## config.mk

```make
export PLATFORM = asap7
export DESIGN_NAME = seq_divider_16_flat
export DESIGN_NICKNAME = d
export VERILOG_FILES = /design/src/rtl/seq_divider_16_if.sv /design/src/rtl/seq_divider_16.sv /design/src/flat_wrapper.sv
export SDC_FILE = /design/constraint.sdc
export NUM_CORES = 1
export LEC_CHECK = 0
export BUFFER_PORTS_ARGS = -buffer_cell BUFx2_ASAP7_75t_R
export CAP_MARGIN = 30
export CORE_ASPECT_RATIO = 0.5
export CORE_UTILIZATION = 30
export CORNER = WC
export CTS_CLUSTER_SIZE = 28
export DETAILED_ROUTE_END_ITERATION = 16
export GPL_TIMING_DRIVEN = 1
export PLACE_DENSITY = 0.53
export SLEW_MARGIN = 5
export SYNTH_ARGS = -nofsm -noshare
export SYNTH_HDL_FRONTEND = slang
export SYNTH_SLANG_ARGS = --single-unit
```

## constraint.sdc

```tcl
# times in ps, capacitances in fF
create_clock -name clk -period 1140 [get_ports clk]
set_clock_uncertainty 10 [all_clocks]
set_input_delay 114 -clock clk [delete_from_list [all_inputs] [get_ports clk]]
set_output_delay 114 -clock clk [all_outputs]
set_load 0.5 [all_outputs]
```

## src/rtl/seq_divider_16_if.sv

```systemverilog
// Start/done handshake and result bundle for the sequential signed divider.
// The master issues operands and start; the slave is the divider.
interface seq_divider_16_if #(
  parameter int WIDTH = 16
) ();
  logic             start;
  logic [WIDTH-1:0] dividend;
  logic [WIDTH-1:0] divisor;
  logic             busy;
  logic             done;
  logic [WIDTH-1:0] quotient;
  logic [WIDTH-1:0] remainder;
  logic             div_by_zero;
  logic             overflow;

  modport master (
    output start, dividend, divisor,
    input  busy, done, quotient, remainder, div_by_zero, overflow
  );

  modport slave (
    input  start, dividend, divisor,
    output busy, done, quotient, remainder, div_by_zero, overflow
  );
endinterface

```

## src/rtl/seq_divider_16.sv

```systemverilog
// Signed multi-cycle restoring divider: one quotient bit per clock, with
// saturating results for divide-by-zero and the NEG_SAT / -1 overflow case.
module seq_divider_16 #(
  parameter int               WIDTH   = 16,
  parameter logic [WIDTH-1:0] POS_SAT = 16'h7FFF,
  parameter logic [WIDTH-1:0] NEG_SAT = 16'h8000
) (
  input  logic               clk,
  input  logic               rst,
  seq_divider_16_if.slave    bus
);
  localparam int CW = $clog2(WIDTH) + 1;

  typedef enum logic [1:0] {IDLE, CALC, DONE} state_e;

  state_e           state_q, state_d;
  logic [CW-1:0]    cnt_q, cnt_d;
  logic [WIDTH-1:0] rem_q, rem_d;   // stored partial remainder is always < divisor magnitude
  logic [WIDTH-1:0] dvd_q, dvd_d;   // dividend bits shift out, quotient bits shift in
  logic [WIDTH-1:0] dsr_q, dsr_d;
  logic             neg_quo_q, neg_quo_d;
  logic             neg_rem_q, neg_rem_d;
  logic [WIDTH-1:0] quo_q, quo_d;
  logic [WIDTH-1:0] rmd_q, rmd_d;
  logic             dbz_q, dbz_d;
  logic             ovf_q, ovf_d;

  logic [WIDTH:0]   rem_shift;
  logic [WIDTH:0]   diff;
  logic             qbit;
  logic [WIDTH-1:0] q_mag;
  logic [WIDTH-1:0] r_mag;
  logic [WIDTH-1:0] dvd_mag;
  logic [WIDTH-1:0] dsr_mag;

  always_comb begin
    state_d   = state_q;
    cnt_d     = cnt_q;
    rem_d     = rem_q;
    dvd_d     = dvd_q;
    dsr_d     = dsr_q;
    neg_quo_d = neg_quo_q;
    neg_rem_d = neg_rem_q;
    quo_d     = quo_q;
    rmd_d     = rmd_q;
    dbz_d     = dbz_q;
    ovf_d     = ovf_q;

    // One restoring step on a WIDTH+1 bit partial remainder.
    rem_shift = {rem_q, dvd_q[WIDTH-1]};
    diff      = rem_shift - {1'b0, dsr_q};
    qbit      = ~diff[WIDTH];
    q_mag     = {dvd_q[WIDTH-2:0], qbit};
    r_mag     = qbit ? diff[WIDTH-1:0] : rem_shift[WIDTH-1:0];

    dvd_mag   = bus.dividend[WIDTH-1] ? -bus.dividend : bus.dividend;
    dsr_mag   = bus.divisor[WIDTH-1]  ? -bus.divisor  : bus.divisor;

    unique case (state_q)
      IDLE: begin
        if (bus.start) begin
          quo_d = '0;
          rmd_d = '0;
          dbz_d = 1'b0;
          ovf_d = 1'b0;
          if (bus.divisor == '0) begin
            dbz_d   = 1'b1;
            ovf_d   = 1'b1;
            rmd_d   = bus.dividend;
            quo_d   = bus.dividend[WIDTH-1] ? NEG_SAT : POS_SAT;
            state_d = DONE;
          end else if (bus.dividend == NEG_SAT && bus.divisor == '1) begin
            quo_d   = POS_SAT;
            ovf_d   = 1'b1;
            state_d = DONE;
          end else begin
            dvd_d     = dvd_mag;
            dsr_d     = dsr_mag;
            rem_d     = '0;
            cnt_d     = '0;
            neg_quo_d = bus.dividend[WIDTH-1] ^ bus.divisor[WIDTH-1];
            neg_rem_d = bus.dividend[WIDTH-1];
            state_d   = CALC;
          end
        end
      end
      CALC: begin
        rem_d = r_mag;
        dvd_d = q_mag;
        cnt_d = cnt_q + 1'b1;
        if (cnt_q == CW'(WIDTH - 1)) begin
          quo_d   = neg_quo_q ? -q_mag : q_mag;
          rmd_d   = neg_rem_q ? -r_mag : r_mag;
          state_d = DONE;
        end
      end
      DONE:    state_d = IDLE;
      default: state_d = IDLE;
    endcase
  end

  // NOTE: all state uses non-blocking assignments so every flop samples the
  // pre-edge values computed above; datapath flops are reset too so a reset
  // mid-operation leaves the outputs at zero as well as the FSM idle.
  always_ff @(posedge clk) begin
    if (rst) begin
      state_q   <= IDLE;
      cnt_q     <= '0;
      rem_q     <= '0;
      dvd_q     <= '0;
      dsr_q     <= '0;
      neg_quo_q <= 1'b0;
      neg_rem_q <= 1'b0;
      quo_q     <= '0;
      rmd_q     <= '0;
      dbz_q     <= 1'b0;
      ovf_q     <= 1'b0;
    end else begin
      state_q   <= state_d;
      cnt_q     <= cnt_d;
      rem_q     <= rem_d;
      dvd_q     <= dvd_d;
      dsr_q     <= dsr_d;
      neg_quo_q <= neg_quo_d;
      neg_rem_q <= neg_rem_d;
      quo_q     <= quo_d;
      rmd_q     <= rmd_d;
      dbz_q     <= dbz_d;
      ovf_q     <= ovf_d;
    end
  end

  assign bus.busy        = (state_q != IDLE);
  assign bus.done        = (state_q == DONE);
  assign bus.quotient    = quo_q;
  assign bus.remainder   = rmd_q;
  assign bus.div_by_zero = dbz_q;
  assign bus.overflow    = ovf_q;
endmodule

```

## src/flat_wrapper.sv

```systemverilog
// flat-port wrapper written by rule: the top's interface ports become plain ports
module seq_divider_16_flat 
#(
  parameter int               WIDTH   = 16,
  parameter logic [WIDTH-1:0] POS_SAT = 16'h7FFF,
  parameter logic [WIDTH-1:0] NEG_SAT = 16'h8000
)
  (clk, rst, bus_start, bus_dividend, bus_divisor, bus_busy, bus_done, bus_quotient, bus_remainder, bus_div_by_zero, bus_overflow);
  seq_divider_16_if #(.WIDTH(WIDTH)) bus_i ();
  input  logic clk;
  input  logic rst;
  input wire logic [$bits(bus_i.start)-1:0] bus_start;
  input wire logic [$bits(bus_i.dividend)-1:0] bus_dividend;
  input wire logic [$bits(bus_i.divisor)-1:0] bus_divisor;
  output wire logic [$bits(bus_i.busy)-1:0] bus_busy;
  output wire logic [$bits(bus_i.done)-1:0] bus_done;
  output wire logic [$bits(bus_i.quotient)-1:0] bus_quotient;
  output wire logic [$bits(bus_i.remainder)-1:0] bus_remainder;
  output wire logic [$bits(bus_i.div_by_zero)-1:0] bus_div_by_zero;
  output wire logic [$bits(bus_i.overflow)-1:0] bus_overflow;
  assign bus_i.start = bus_start;
  assign bus_i.dividend = bus_dividend;
  assign bus_i.divisor = bus_divisor;
  assign bus_busy = bus_i.busy;
  assign bus_done = bus_i.done;
  assign bus_quotient = bus_i.quotient;
  assign bus_remainder = bus_i.remainder;
  assign bus_div_by_zero = bus_i.div_by_zero;
  assign bus_overflow = bus_i.overflow;
  seq_divider_16 #(.WIDTH(WIDTH), .POS_SAT(POS_SAT), .NEG_SAT(NEG_SAT)) u_core (.clk(clk), .rst(rst), .bus(bus_i));
endmodule
```

## asap7_excerpts/config.mk

```make
# Excerpt of asap7/config.mk
# The design's config.mk overrides what is set with ?=.
export DONT_USE_CELLS          = *x1p*_ASAP7* *xp*_ASAP7*
export DONT_USE_CELLS          += SDF* ICG*
export MIN_ROUTING_LAYER       ?= M2
export MIN_CLK_ROUTING_LAYER   ?= M4
export MAX_ROUTING_LAYER       ?= M7
```

## asap7_excerpts/tech.lef

```lef
# Excerpt of asap7/lef/asap7_tech_1x_201209.lef
LAYER M2
  TYPE ROUTING ;
  DIRECTION HORIZONTAL ;
  WIDTH 0.018 ;
  PITCH 0.045 0.036 ;
END M2
LAYER M3
  TYPE ROUTING ;
  DIRECTION VERTICAL ;
  PITCH 0.036 ;
  WIDTH 0.018 ;
END M3
LAYER M4
  TYPE ROUTING ;
  DIRECTION HORIZONTAL ;
  PITCH 0.048 ;
  WIDTH 0.024 ;
END M4
LAYER M5
  TYPE ROUTING ;
  DIRECTION VERTICAL ;
  PITCH 0.048 ;
  WIDTH 0.024 ;
END M5
LAYER M6
  TYPE ROUTING ;
  DIRECTION HORIZONTAL ;
  PITCH 0.064 ;
  WIDTH 0.032 ;
END M6
LAYER M7
  TYPE ROUTING ;
  DIRECTION VERTICAL ;
  PITCH 0.064 ;
  WIDTH 0.032 ;
  TYPE ROUTING ;
  DIRECTION VERTICAL ;
END M7
# Excerpt of asap7/lef/asap7sc7p5t_28_R_1x_220121a.lef
SITE asap7sc7p5t
  CLASS CORE ;
  SIZE 0.054 BY 0.270 ;
END asap7sc7p5t
```

## asap7_excerpts/setRC.tcl

```tcl
# Excerpt of asap7/setRC.tcl
# Resistance in kohm and capacitance in fF, per um of wire. Final timing uses extracted values instead.
set_layer_rc -layer M2 -resistance 4.62311E-02 -capacitance 1.84542E-01
set_layer_rc -layer M3 -resistance 3.63251E-02 -capacitance 1.53955E-01
set_layer_rc -layer M4 -resistance 2.03083E-02 -capacitance 1.89434E-01
set_layer_rc -layer M5 -resistance 1.93005E-02 -capacitance 1.71593E-01
set_layer_rc -layer M6 -resistance 1.18619E-02 -capacitance 1.76146E-01
set_layer_rc -layer M7 -resistance 1.25311E-02 -capacitance 1.47030E-01
set_wire_rc -signal -resistance 3.23151E-02 -capacitance 1.73323E-01
set_wire_rc -clock -resistance 5.13971E-02 -capacitance 1.44549E-01
```

## asap7_excerpts/cells.lib

```liberty
/* An excerpt, not the whole library; the values are those that the flow read. Cells: for some kinds
   of gate, the type with the most total area after synthesis of run 1. Some cells of the worst
   setup path after layout of run 1 are included. Delay tables are given for some arcs of that path,
   cut to the rows and columns near its slews and loads. Where several tables fit an arc's edges,
   the slowest sets its delay; tables that set no delay on this path are left out. Units and nominal
   conditions, the same in each file, are given once. Other cells, attributes and tables are
   omitted. */
/* asap7/lib/NLDM/asap7sc7p5t_INVBUF_RVT_SS_nldm_220122.lib.gz */
library (asap7sc7p5t_INVBUF_RVT_SS_nldm_211120) {
  delay_model : table_lookup;
  capacitive_load_unit (1,ff);
  leakage_power_unit : "1pW";
  time_unit : "1ps";
  voltage_unit : "1V";
  nom_temperature : 100;
  nom_voltage : 0.63;
  operating_conditions (PVT_0P63V_100C) {
    process : 1;
    temperature : 100;
    voltage : 0.63;
  }
  cell (BUFx2_ASAP7_75t_R) {
    area : 0.0729;
    leakage_power () {
      value : 1885.9;
    }
    pin (Y) {
      direction : output;
      function : "A";
      max_capacitance : 92.16;
    }
    pin (A) {
      direction : input;
      capacitance : 0.5065;
    }
  }
}
/* asap7/lib/NLDM/asap7sc7p5t_OA_RVT_SS_nldm_211120.lib.gz */
library (asap7sc7p5t_OA_RVT_SS_nldm_211120) {
  lu_table_template (delay_template_7x7_x1) {
    variable_1 : input_net_transition;
    variable_2 : total_output_net_capacitance;
  }
  cell (OA211x2_ASAP7_75t_R) {
    area : 0.11664;
    leakage_power () {
      value : 2244.72;
    }
    pin (Y) {
      direction : output;
      function : "(A1 * B * C) + (A2 * B * C)";
      max_capacitance : 92.16;
      timing () {
        related_pin : "A1";
        timing_sense : positive_unate;
        timing_type : combinational;
        cell_fall (delay_template_7x7_x1) {
          index_1 ("10, 20");
          index_2 ("1.44, 2.88, 5.76");
          values ( \
            "49.9649, 56.0692, 65.7736", \
            "52.2261, 58.3237, 67.9616" \
          );
        }
      }
    }
    pin (A1) {
      direction : input;
      capacitance : 0.452518;
    }
    pin (A2) {
      direction : input;
      capacitance : 0.481403;
    }
    pin (B) {
      direction : input;
      capacitance : 0.364942;
    }
    pin (C) {
      direction : input;
      capacitance : 0.375156;
    }
  }
}
/* asap7/lib/NLDM/asap7sc7p5t_SEQ_RVT_SS_nldm_220123.lib */
library (asap7sc7p5t_SEQ_RVT_SS_nldm_220123) {
  cell (DFFHQNx1_ASAP7_75t_R) {
    area : 0.2916;
    leakage_power () {
      value : 3148.24;
    }
    pin (QN) {
      direction : output;
      function : "IQN";
      max_capacitance : 46.08;
    }
    pin (CLK) {
      direction : input;
      capacitance : 0.446638;
    }
    pin (D) {
      direction : input;
      capacitance : 0.524726;
    }
    ff (IQN,IQNN) {
      clocked_on : "CLK";
      next_state : "!D";
    }
  }
}
/* asap7/lib/NLDM/asap7sc7p5t_SIMPLE_RVT_SS_nldm_211120.lib.gz */
library (asap7sc7p5t_SIMPLE_RVT_SS_nldm_211120) {
  lu_table_template (delay_template_7x7_x1) {
    variable_1 : input_net_transition;
    variable_2 : total_output_net_capacitance;
  }
  cell (AND2x2_ASAP7_75t_R) {
    area : 0.08748;
    pin (Y) {
      direction : output;
      function : "(A * B)";
      max_capacitance : 92.16;
      timing () {
        related_pin : "A";
        timing_sense : positive_unate;
        timing_type : combinational;
        cell_fall (delay_template_7x7_x1) {
          index_1 ("40, 80, 160");
          index_2 ("1.44, 2.88");
          values ( \
            "42.3114, 47.0452", \
            "54.4402, 59.4088", \
            "70.7507, 76.2048" \
          );
        }
      }
    }
    pin (A) {
      direction : input;
      capacitance : 0.447496;
    }
    pin (B) {
      direction : input;
      capacitance : 0.490388;
    }
  }
  cell (NOR2x1_ASAP7_75t_R) {
    area : 0.08748;
    pin (Y) {
      direction : output;
      function : "(!A * !B)";
      max_capacitance : 46.08;
      timing () {
        related_pin : "A";
        timing_sense : negative_unate;
        timing_type : combinational;
        cell_fall (delay_template_7x7_x1) {
          index_1 ("10, 20, 40, 80");
          index_2 ("1.44, 2.88");
          values ( \
            "17.4208, 24.5666", \
            "21.118, 28.2535", \
            "28.3449, 35.9602", \
            "38.8807, 49.1963" \
          );
        }
      }
    }
    pin (A) {
      direction : input;
      capacitance : 0.940205;
    }
    pin (B) {
      direction : input;
      capacitance : 0.955654;
    }
  }
  cell (OR4x1_ASAP7_75t_R) {
    area : 0.10206;
    pin (Y) {
      direction : output;
      function : "(A) + (B) + (C) + (D)";
      max_capacitance : 46.08;
      timing () {
        related_pin : "A";
        timing_sense : positive_unate;
        timing_type : combinational;
        cell_fall (delay_template_7x7_x1) {
          index_1 ("40, 80, 160");
          index_2 ("0.72, 1.44");
          values ( \
            "57.2389, 63.5329", \
            "67.2633, 73.7112", \
            "81.4114, 87.9599" \
          );
        }
      }
    }
    pin (A) {
      direction : input;
      capacitance : 0.553988;
    }
    pin (B) {
      direction : input;
      capacitance : 0.50988;
    }
    pin (C) {
      direction : input;
      capacitance : 0.505853;
    }
    pin (D) {
      direction : input;
      capacitance : 0.524946;
    }
  }
  cell (XNOR2x2_ASAP7_75t_R) {
    area : 0.16038;
    leakage_power () {
      value : 3279.96;
    }
    pin (Y) {
      direction : output;
      function : "(A * B) + (!A * !B)";
      max_capacitance : 92.16;
      timing () {
        related_pin : "B";
        timing_sense : negative_unate;
        timing_type : combinational;
        when : "!A";
        cell_rise (delay_template_7x7_x1) {
          index_1 ("20, 40, 80");
          index_2 ("2.88, 5.76");
          values ( \
            "52.0103, 61.6559", \
            "57.6436, 67.4198", \
            "65.4359, 75.0696" \
          );
        }
      }
    }
    pin (A) {
      direction : input;
      capacitance : 0.902191;
    }
    pin (B) {
      direction : input;
      capacitance : 0.858791;
    }
  }
}
```

Yosys cells after proc, flatten, opt, wreduce, memory -nomap -nowiden
Cells that the tools add are included.
{"block": "classes", "n_mux": 35, "eq_ne": 9, "bitwise": 4, "n_reduce_logical": 10, "add_sub_neg": 6}
{"cell": "$mux W16", "count": 18}
{"cell": "$pmux W16 S2", "count": 4}
{"cell": "$neg A16 Y16", "count": 4}
{"cell": "$eq A16 B16 Y1 const B", "count": 2}
{"cell": "$sub A17 B16 Y17", "count": 1}
{"cell": "$logic_not A16 Y1", "count": 1}
{"cell": "$mux W15", "count": 1}
{"cell": "$mux W5", "count": 3}
{"cell": "$pmux W5 S2", "count": 1}
{"cell": "$mux W2", "count": 4}
{"cell": "$reduce_and A4 Y1", "count": 2}
{"cell": "$ne A2 B2 Y1 const B", "count": 3}
{"cell": "$add A5 B1 Y5 const B", "count": 1}
{"cell": "$eq A5 B4 Y1 const B", "count": 1}
{"cell": "$pmux W2 S2", "count": 1}
{"cell": "$reduce_and A2 Y1", "count": 2}
{"cell": "$reduce_bool A2 Y1", "count": 2}
{"cell": "$mux W1", "count": 3}
{"cell": "$not A1 Y1", "count": 3}
{"cell": "$reduce_and A3 Y1", "count": 1}
{"cell": "$eq A2 B1 Y1 const B", "count": 1}
{"cell": "$eq A2 B2 Y1 const B", "count": 1}
{"cell": "$logic_not A2 Y1", "count": 1}
{"cell": "$ne A2 B1 Y1 const B", "count": 1}
{"cell": "other kinds (2)", "count": 2}
{"block": "word_totals", "out_inout_bits": 36, "wordCells": 75, "inputBits": 35, "ff_bits": 91}

Logic depth before layout (Yosys ltp)
Gate-level depths: netlist of run 1.
{"block": "depth", "ltp_word": 6, "depth_mapped": 16, "depth_no_buf": 14}

Worst setup path before layout of run 1
OpenSTA, ideal clock, no wires.
{"block": "synth_timing", "path_kind": "input -> register", "start": "input port bus_dividend[3]", "end": "register u_core.quo_q[10], in the netlist u_core.bus.quotient[10]", "setup_time_ps": 27.6, "t_required_ps": 1102.4, "cell_stages": 14, "path_buffers": 4, "setup_slack_ps": 334.0, "t_arrival_ps": 768.5, "path_cell_list": "OR4x1 OR3x1 OR4x1 OR5x1 OR2x2 OR4x1 OA21x2 BUFx3 OA21x2 BUFx3 BUFx4f OAI21x1 OA211x2 BUFx2"}
{"block": "synth_between", "elab_chain_len": 6}
{"item": "start: declaration", "line": "flat_wrapper.sv:13", "rtl": "input wire logic [$bits(bus_i.dividend)-1:0] bus_dividend;"}
{"item": "$eq A16 B16 Y1", "line": "seq_divider_16.sv:72", "rtl": "end else if (bus.dividend == NEG_SAT && bus.divisor == '1) begin"}
{"item": "$logic_and A1 B1 Y1", "line": "seq_divider_16.sv:72"}
{"item": "$mux W15", "line": "seq_divider_16.sv:72"}
{"item": "$mux W16", "line": "seq_divider_16.sv:66", "rtl": "if (bus.divisor == '0) begin"}
{"item": "$mux W16", "line": "seq_divider_16.sv:61", "rtl": "if (bus.start) begin"}
{"item": "$pmux W16 S2", "line": "seq_divider_16.sv:59", "rtl": "unique case (state_q)"}
{"item": "end signal: assignment", "line": "seq_divider_16.sv:126", "rtl": "quo_q <= quo_d;"}
{"item": "end: declaration", "line": "seq_divider_16.sv:23", "rtl": "logic [WIDTH-1:0] quo_q, quo_d;"}
No other way between the ends. The select of a mux whose other input is x is not followed.
A chain may end at the register's enable or synchronous reset.

Worst setup path after layout of run 1
{"block": "layout_timing", "start": "register u_core.dvd_q[15]", "end": "register u_core.rmd_q[11], in the netlist u_core.bus.remainder[11]"}
{"block": "layout_between", "elab_chain_len": 6}
{"item": "start: declaration", "line": "seq_divider_16.sv:19", "rtl": "logic [WIDTH-1:0] dvd_q, dvd_d;"}
{"item": "start signal: assignment", "line": "seq_divider_16.sv:122", "rtl": "dvd_q <= dvd_d;"}
{"item": "$sub A17 B16 Y17", "line": "seq_divider_16.sv:51", "rtl": "diff = rem_shift - {1'b0, dsr_q};"}
{"item": "$mux W16 *", "line": "seq_divider_16.sv:54", "rtl": "r_mag = qbit ? diff[WIDTH-1:0] : rem_shift[WIDTH-1:0];"}
{"item": "$neg A16 Y16", "line": "seq_divider_16.sv:93", "rtl": "rmd_d = neg_rem_q ? -r_mag : r_mag;"}
{"item": "$mux W16 *", "line": "seq_divider_16.sv:93"}
{"item": "$mux W16 *", "line": "seq_divider_16.sv:91", "rtl": "if (cnt_q == CW'(WIDTH - 1)) begin"}
{"item": "$pmux W16 S2 *", "line": "seq_divider_16.sv:59"}
{"item": "end signal: assignment", "line": "seq_divider_16.sv:127", "rtl": "rmd_q <= rmd_d;"}
{"item": "end: declaration", "line": "seq_divider_16.sv:24", "rtl": "logic [WIDTH-1:0] rmd_q, rmd_d;"}
Mark *: on every way between the ends. The rest lies on a longest branch, timed or not. The select of a mux whose other input is x is not followed.

The excerpt's cells in the synthesized netlist of run 1
{"cell": "DFFHQNx1", "count": 91, "total_area_um2": 26.536}
{"cell": "XNOR2x2", "count": 72, "total_area_um2": 11.547}
{"cell": "OA211x2", "count": 69, "total_area_um2": 8.048}
{"cell": "BUFx2", "count": 89, "total_area_um2": 6.488}
{"cell": "AND2x2", "count": 62, "total_area_um2": 5.424}
{"cell": "OR4x1", "count": 13, "total_area_um2": 1.327}
{"cell": "NOR2x1", "count": 14, "total_area_um2": 1.225}
{"cell": "types not in the excerpt (30)", "count": 461, "total_area_um2": 46.131}
{"cell": "all cells", "count": 871, "total_area_um2": 106.726}

Cell delays on the worst setup path of the routed design of run 1
With extracted wires. A load is pins plus wire; the timer also models wire resistance, so a delay can differ from the table's value at that load.
{"block": "layout_path_start", "path_kind": "register -> register", "launch_clock_arrival_ps": 80.3}
{"cell": "DFFHQNx1", "arc": "CLK to QN", "edge_in_out": "rise to fall", "input_wire_delay_ps": 0.0, "input_transition_ps": 28.2, "load_cap_fF": 7.11, "arc_delay_ps": 123.9, "t_out_ps": 204.2}
{"cell": "AND2x2", "arc": "A to Y", "edge_in_out": "fall to fall", "input_wire_delay_ps": 2.6, "input_transition_ps": 98.9, "load_cap_fF": 1.44, "arc_delay_ps": 58.2, "t_out_ps": 265.0}
{"cell": "FAx1", "arc": "CI to CON", "edge_in_out": "fall to rise", "input_wire_delay_ps": 0.1, "input_transition_ps": 18.5, "load_cap_fF": 1.97, "arc_delay_ps": 48.0, "t_out_ps": 313.1}
{"cell": "MAJx2", "arc": "C to Y", "edge_in_out": "rise to rise", "input_wire_delay_ps": 0.1, "input_transition_ps": 93.1, "load_cap_fF": 1.26, "arc_delay_ps": 52.6, "t_out_ps": 365.7}
{"cell": "OA211x2", "arc": "A2 to Y", "edge_in_out": "rise to rise", "input_wire_delay_ps": 0.1, "input_transition_ps": 22.3, "load_cap_fF": 3.19, "arc_delay_ps": 49.7, "t_out_ps": 415.5}
{"cell": "NOR2x1", "arc": "A to Y", "edge_in_out": "rise to fall", "input_wire_delay_ps": 0.5, "input_transition_ps": 35.0, "load_cap_fF": 2.40, "arc_delay_ps": 31.5, "t_out_ps": 447.6}
{"cell": "OAI21x1", "arc": "A1 to Y", "edge_in_out": "fall to rise", "input_wire_delay_ps": 0.1, "input_transition_ps": 37.0, "load_cap_fF": 2.50, "arc_delay_ps": 36.2, "t_out_ps": 483.8}
{"cell": "XNOR2x2", "arc": "B to Y", "edge_in_out": "rise to fall", "input_wire_delay_ps": 0.2, "input_transition_ps": 50.1, "load_cap_fF": 17.60, "arc_delay_ps": 106.1, "t_out_ps": 590.1}
{"cell": "OR4x1", "arc": "A to Y", "edge_in_out": "fall to fall", "input_wire_delay_ps": 1.9, "input_transition_ps": 105.6, "load_cap_fF": 1.19, "arc_delay_ps": 76.0, "t_out_ps": 668.0}
{"cell": "XNOR2x2", "arc": "B to Y", "edge_in_out": "fall to rise", "input_wire_delay_ps": 0.1, "input_transition_ps": 29.1, "load_cap_fF": 4.00, "arc_delay_ps": 57.9, "t_out_ps": 726.1}
{"cell": "AND4x1", "arc": "B to Y", "edge_in_out": "rise to rise", "input_wire_delay_ps": 0.9, "input_transition_ps": 39.0, "load_cap_fF": 2.94, "arc_delay_ps": 66.8, "t_out_ps": 793.7}
{"cell": "AO21x1", "arc": "A2 to Y", "edge_in_out": "rise to rise", "input_wire_delay_ps": 0.2, "input_transition_ps": 54.1, "load_cap_fF": 1.04, "arc_delay_ps": 39.7, "t_out_ps": 833.7}
{"cell": "XNOR2x2", "arc": "B to Y", "edge_in_out": "rise to fall", "input_wire_delay_ps": 0.1, "input_transition_ps": 23.5, "load_cap_fF": 1.04, "arc_delay_ps": 55.3, "t_out_ps": 889.1}
{"cell": "OA211x2", "arc": "A1 to Y", "edge_in_out": "fall to fall", "input_wire_delay_ps": 0.2, "input_transition_ps": 17.0, "load_cap_fF": 0.64, "arc_delay_ps": 48.2, "t_out_ps": 937.4}
{"block": "layout_path_end", "t_arrival_ps": 937.5, "t_required_ps": 1205.0, "setup_slack_ps": 267.5}

==> reports/metrics.yaml, run 1 <==
timing:
  rsz0062_at_grt: "false"
  hold_violations: 0
  worst_slew_pin_slew_ps: 199.5
  min_period_over_period_pct: 76.54
  whs_ps: 50.56
  setup_viol: 0
  period_needed_ps: 872.5
  tns_ps: 0
  fmax_mhz: 1146
  slew_headroom_pct: 37.66
  slew_violations: 0
critical_path:
  crit_family: "simple AND/OR/NAND/NOR gates"
  critPathLaunch: "u_core.dvd_q[15]$_SDFFE_PP0P_"
  cp_cell_sequence: "AND2x2 -> FAx1 -> MAJx2 -> OA211x2 -> NOR2x1 -> OAI21x1 -> XNOR2x2 -> OR4x1 -> XNOR2x2 -> AND4x1 -> AO21x1 -> XNOR2x2 -> OA211x2"
  worstPathRequired_ps: 1205
  slowest_stage: "DFFHQNx1"
  worstReg2RegStart: "u_core.dvd_q[15]$_SDFFE_PP0P_"
  max_stage_delay_ps: 124
  arrival_ps: 937
  rrSetupSlack_ps: 267
  cp-start-kind: "register"
  crit_path_frequent_cell: "XNOR2x2"
  r2r_end: "u_core.bus.remainder[11]$_SDFFE_PP0P_"
  path_class: "register to register"
  cp.buffers_inverters: 0
  r2r_cells: 13
  worstSetupEndpointType: "register"
  crit_path_max_fanout: 21
clocking:
  cts_setup_buffers: 0
  cts-hold-fix-buffers: 0
  h-tree-depth: 3
  cts_root_buffer: "BUFx8"
  cts_tree: "built"
  cts.sinks: 91
  cts.path.max_buffers: 2
  cts-resized-gates: 0
  cts_buffers: 9
  clk_pin_slew_ps: 28
  insertion_delay_ps: 82
power:
  power_per_cell_area_nw_per_um2: 2829
  p_sw_w: 0.0001139
  pwr-share-clk_pct: 20.7
  p_int_w: 0.0002014
  max-vdd-ir-drop_uv: 937.4
  p_seq_share_pct: 29.0
  combPwrFrac_pct: 50.3
  power.share.switching_pct: 35.98
  p_leak_nw: 1330
cells_and_area:
  final_common_cell: "DFFHQNx1"
  nets: 903
  antenna_cells: 0
  area_growth_pct: 4.877
  final_cell_mix: "DFFHQNx1, INVx1, BUFx2"
  drive_gt1_share_pct: 42.25
detailed_routing:
  drc_errors: 0
  drt-wirelength-per-cell_um: 2.490
  drt_iter0_markers: 178
  route.antenna.remaining_nets: 0
  via_count: 7807
  drt_wl_total_um: 2475
  post_drt_via_cell_ratio: 7.854
  dr.pass1.iters: 4
placed_design:
  dp_hpwl_um: 1879
  gp_congestion: 0.5587
  portBuffers: 70
floorplanning:
  start_util_pct: 30.30
  chipHeight_um: 15.34
  rows: 49
  pin_count: 71
  die_w_um: 28.67
  coreArea_um2: 352.2
  die-area_um2: 439.8
logic_synthesis:
  synth_cell_type_count: 37
  synth_compound_area_share_pct: 31.07
  ys_seq_area_share_pct: 24.86
  synth-xor-area-share_pct: 13.07
  synth_comb_area_leader: "compound AO/OA/AOI/OAI gates"
  synthAdderAreaFrac_pct: 0.5601
  ys_seq_elements: 91
  netlist_instances: 871
  synthArstFlopShare_pct: 0
  syn_area_um2: 106.7
  synthFlopType: "DFFHQNx1"
  synth.avg_cell_area_um2: 0.1225
  syn_nets: 907
  synth_warnings: 1
  synth-simple-area-share_pct: 20.38
grt:
  grtUsageTotal_pct: 6.803
  overflow: 0
  first_global_vias: 7125
  grt_pass1_wl_um: 3795
  grt_max_degree: 47
hold_path:
  worstHoldEndpoint: "u_core.bus.remainder[8]$_SDFFE_PP0P_"
  min_from: "rst"
  min_path_type: "primary input to register"
  min_path_cells: 2
run_status:
  status: "finished, final reports clean"
job:
  drv_cap: 0
==> synthesized netlist by cell type, types with 5 or more instances <==
cell type	instances	area, um2
AND2x2	62	5.424
AND3x1	18	1.575
AND4x1	10	1.021
AND5x1	6	0.6998
AO21x1	60	5.249
AO221x1	13	1.895
AO22x1	6	0.7873
AO32x1	16	1.866
AOI211x1	18	3.149
AOI21x1	14	1.633
AOI22x1	8	1.166
BUFx2	89	6.488
DFFHQNx1	91	26.54
INVx1	83	3.630
NAND2x1	66	5.774
NOR2x1	14	1.225
OA211x2	69	8.048
OA21x2	29	2.960
OA31x2	7	1.531
OAI21x1	26	3.033
OAI22x1	5	0.7290
OR2x2	10	0.8748
OR3x1	23	2.012
OR4x1	13	1.327
OR5x1	6	0.6998
XNOR2x2	72	11.55
XOR2x2	15	2.406
==> registers in the layout, indices dropped and copies added, names as in the netlist <==
signal and flops:
u_core.dsr_q 16, u_core.dvd_q 16, u_core.bus.overflow 1, u_core.rem_q 16, u_core.neg_quo_q 1, u_core.cnt_q 5
u_core.bus.div_by_zero 1, u_core.bus.remainder 16, u_core.state_q 2, u_core.bus.quotient 16, u_core.neg_rem_q 1
==> cell type report <==
class	instances	area [um2]
multi-input combinational	602	69.46
clock inverter	3	0.3062
clock buffer	12	2.522
fill	1686	240.3
timing repair buffer	80	5.876
inverter	83	3.645
tap	123	3.587
sequential	91	26.54
==> power by group through the flow <==
stage	clock, W	combinational (W)	sequential [W]
after floorplan	0	0.000144	0.0000918
after global placement	0	0.000158	0.0000944
after detailed placement	0	0.000159	0.0000944
after CTS	0.0000663	0.000159	0.0000918
after global routing	0.0000686	0.000167	0.0000924
final	0.0000655	0.000159	0.0000918
==> metrics by stage <==
stage | instance area [um2] | worst slack (ps) | utilization [%] | instances | total power, W
after floorplan | 106.7 | 334.0 | - | 871 | 0.0002355
after CTS | 111.9 | 266.5 | 31.78 | 994 | 0.0003176
after detailed placement | 109.1 | 213.2 | 30.98 | 979 | 0.0002535
after global placement | 109.1 | 217.2 | 30.98 | 979 | 0.0002527
final | 111.9 | 267.5 | 31.78 | 994 | 0.0003166
after global routing | 111.9 | 241.8 | 31.78 | 994 | 0.0003278
==> logic make-up after synthesis <==
kind of cell | Yosys count
compound gates | 276
simple gates | 235
buf+inv | 178
flops | 91
xor+xnor | 87
fa+ha+maj | 4
==> worst max path at each step <==
stage	to	slack [ps]	cells after the start
2_1_floorplan	u_core.bus.quotient[10]$_SDFFE_PP0P_	334	14
3_3_place_gp	u_core.dvd_q[14]$_SDFFE_PP0P_	217	12
3_5_place_dp	u_core.dvd_q[11]$_SDFFE_PP0P_	213	12
4_1_cts	u_core.bus.remainder[11]$_SDFFE_PP0P_	267	13
5_1_grt	u_core.bus.remainder[11]$_SDFFE_PP0P_	242	14
6_report	u_core.bus.remainder[11]$_SDFFE_PP0P_	267	13
==> worst reg2reg max path, delay by kind of cell (launching register included) <==
kind / cells / stage delay (ps)
adder cells (fa/ha/maj): 2 / 101
flip-flops: 1 / 124
AND/OR/NAND/NOR: 4 / 238
XOR/XNOR: 3 / 220
AO/OA/AOI/OAI: 4 / 174
==> per-layer routing <==
metal | global-route usage, % | wire length, um | vias to the layer above
M1 | - | - | 3015
M2 | 16.63 | 1105 | 4360
M3 | 12.89 | 1122 | 343
M4 | 1.501 | 145 | 85
M5 | 2.022 | 102 | 2
M6 | 0 | 0 | 2
M7 | 0 | 0 | -
Note: power is estimated with default switching activity, not from simulation.
==> run 2, diff against run 1 <==
PLACE_DENSITY = 0.54   (was 0.53)
clock period = 794 ps   (was 1140 ps; I/O delays follow)
==> run 2 against run 1 <==
  * Wire length increased by 2.1%
  * Count of clock-buffer cells in the layout unchanged
  * Die area unchanged
  * Combinational power increased by 49%
  * Sequential share of layout area decreased by 0.75 points
  * Global-route usage increased by 0.12 points
  * Clock power increased by 47%
  * Critical path depth increased by 2
  * Critical path type unchanged
  * Critical endpoint is now u_core.bus.remainder[7]$_SDFFE_PP0P_
  * Largest cell class unchanged
  * Largest power group unchanged
==> reports/metrics.yaml, run 2 (same netlist as run 1, synthesis figures left out) <==
run_status:
  status: "finished, final reports clean"
clocking:
  cts_setup_buffers: 0
  h-tree-depth: 3
  cts_buffers: 9
  cts-hold-fix-buffers: 0
  cts_tree: "built"
  cts.sinks: 91
  insertion_delay_ps: 81
  cts.path.max_buffers: 2
  cts-resized-gates: 0
  cts_root_buffer: "BUFx8"
  clk_pin_slew_ps: 32
cells_and_area:
  final_area_um2: 115.6
  nets: 942
  fin_cells: 1034
  antenna_cells: 0
  area_growth_pct: 8.305
  drive_gt1_share_pct: 44.90
  fill_cells: 1686
  final_cell_mix: "BUFx2, DFFHQNx1, INVx1"
  final_common_cell: "BUFx2"
detailed_routing:
  m4_length_um: 145
  dr.pass1.iters: 3
  drc_errors: 0
  via_count: 7891
  route.antenna.remaining_nets: 0
  drt-wirelength-per-cell_um: 2.443
  drt_wl_total_um: 2526
  drt_iter0_markers: 183
  post_drt_via_cell_ratio: 7.632
  wl_m2_um: 1102
  wl_m3_um: 1199
grt:
  grtUsagem2_pct: 16.48
  top_usage_layer: "M2"
  grt_pass1_wl_um: 3844
  gr-usage-m4_pct: 1.579
  grt_max_degree: 47
  m3_usage_pct: 13.78
  first_global_vias: 7313
  grtUsageTotal_pct: 6.927
  overflow: 0
timing:
  period_needed_ps: 771.6
  setup_viol: 0
  tns_ps: 0
  hold_violations: 0
  min_period_over_period_pct: 97.18
  slew_violations: 0
  slew_headroom_pct: 22.51
  worst_slew_pin_slew_ps: 248.0
  fmax_mhz: 1296
  whs_ps: 62.63
floorplanning:
  die_w_um: 28.67
  coreArea_um2: 352.2
  chipHeight_um: 15.34
  rows: 49
  pin_count: 71
  die-area_um2: 439.8
  start_util_pct: 30.30
placed_design:
  gp_congestion: 0.5910
  placed_area_um2: 112.2
  portBuffers: 70
  dp_hpwl_um: 1940
  placed_cells: 1017
critical_path:
  worstPathRequired_ps: 861
  path_class: "register to register"
  worstSetupEndpointType: "register"
  rrSetupSlack_ps: 22
  crit_path_max_fanout: 14
  cp-start-kind: "register"
  arrival_ps: 838
hold_path:
  min_path_type: "primary input to register"
power:
  p_leak_nw: 1394
  power_per_cell_area_nw_per_um2: 4016
  max-vdd-ir-drop_uv: 1262
job:
  drv_cap: 0
run 2: worst max-delay path: stages (launching register included):
cell and delay [ps]:
DFFHQNx1 92, INVx2 17, AND2x2 33, FAx1 42, MAJx2 51, OA211x2 43
NOR2x1 24, OAI21x1 35, XNOR2x2 71, BUFx6f 40, AND3x1 39, OA221x2 77
AO21x1 43, XNOR2x2 41, AO221x1 47, OA211x2 57
run 2: metrics by stage:
stage | setup slack, ps | util [%] | power, W
floorplan | 0.7602 | - | 0.0003376
global placement | 11.76 | 31.85 | 0.0003704
detailed placement | 4.344 | 31.85 | 0.0003714
CTS | 19.34 | 32.80 | 0.0004652
global route | -0.6279 | 32.82 | 0.0004810
finish | 22.39 | 32.82 | 0.0004642
run 2: layer usage:
| metal | up-vias | part of all wire (%) |
|---|---|---|
| M5 | 2 | 3.0 |
| M3 | 338 | 47 |
| M4 | 77 | 5.7 |
| M7 | - | 0 |
| M2 | 4380 | 44 |
| M6 | 0 | 0 |
| M1 | 3094 | - |
run 2: power breakdown:
group	switching, W	internal [W]
clock network	0.0000430	0.0000535
logic	0.000114	0.000122
registers	0.00000997	0.000120
total	0.000167	0.000296
run 2: final timing paths:
| path | start | endpoint | cells after the start |
|---|---|---|---|
| worst max-delay path | u_core.dsr_q[0]$_SDFFE_PP0P_ | u_core.bus.remainder[7]$_SDFFE_PP0P_ | 15 |
| worst min-delay path | bus_dividend[13] | u_core.bus.remainder[13]$_SDFFE_PP0P_ | 4 |
| worst max register to register | u_core.dsr_q[0]$_SDFFE_PP0P_ | u_core.bus.remainder[7]$_SDFFE_PP0P_ | 15 |
| worst min register to register | u_core.dvd_q[1]$_SDFFE_PP0P_ | u_core.dvd_q[1]$_SDFFE_PP0P_ | 1 |
run 2: cell type report:
type	count	area [um2]	area share, %
clock buffer	12	2.522	2.182
clock inverter	4	0.8165	0.7064
inverter	83	3.660	3.166
multi-input combinational	602	69.46	60.09
sequential	91	26.54	22.96
tap	123	3.587	3.103
timing repair buffer	119	9.010	7.795
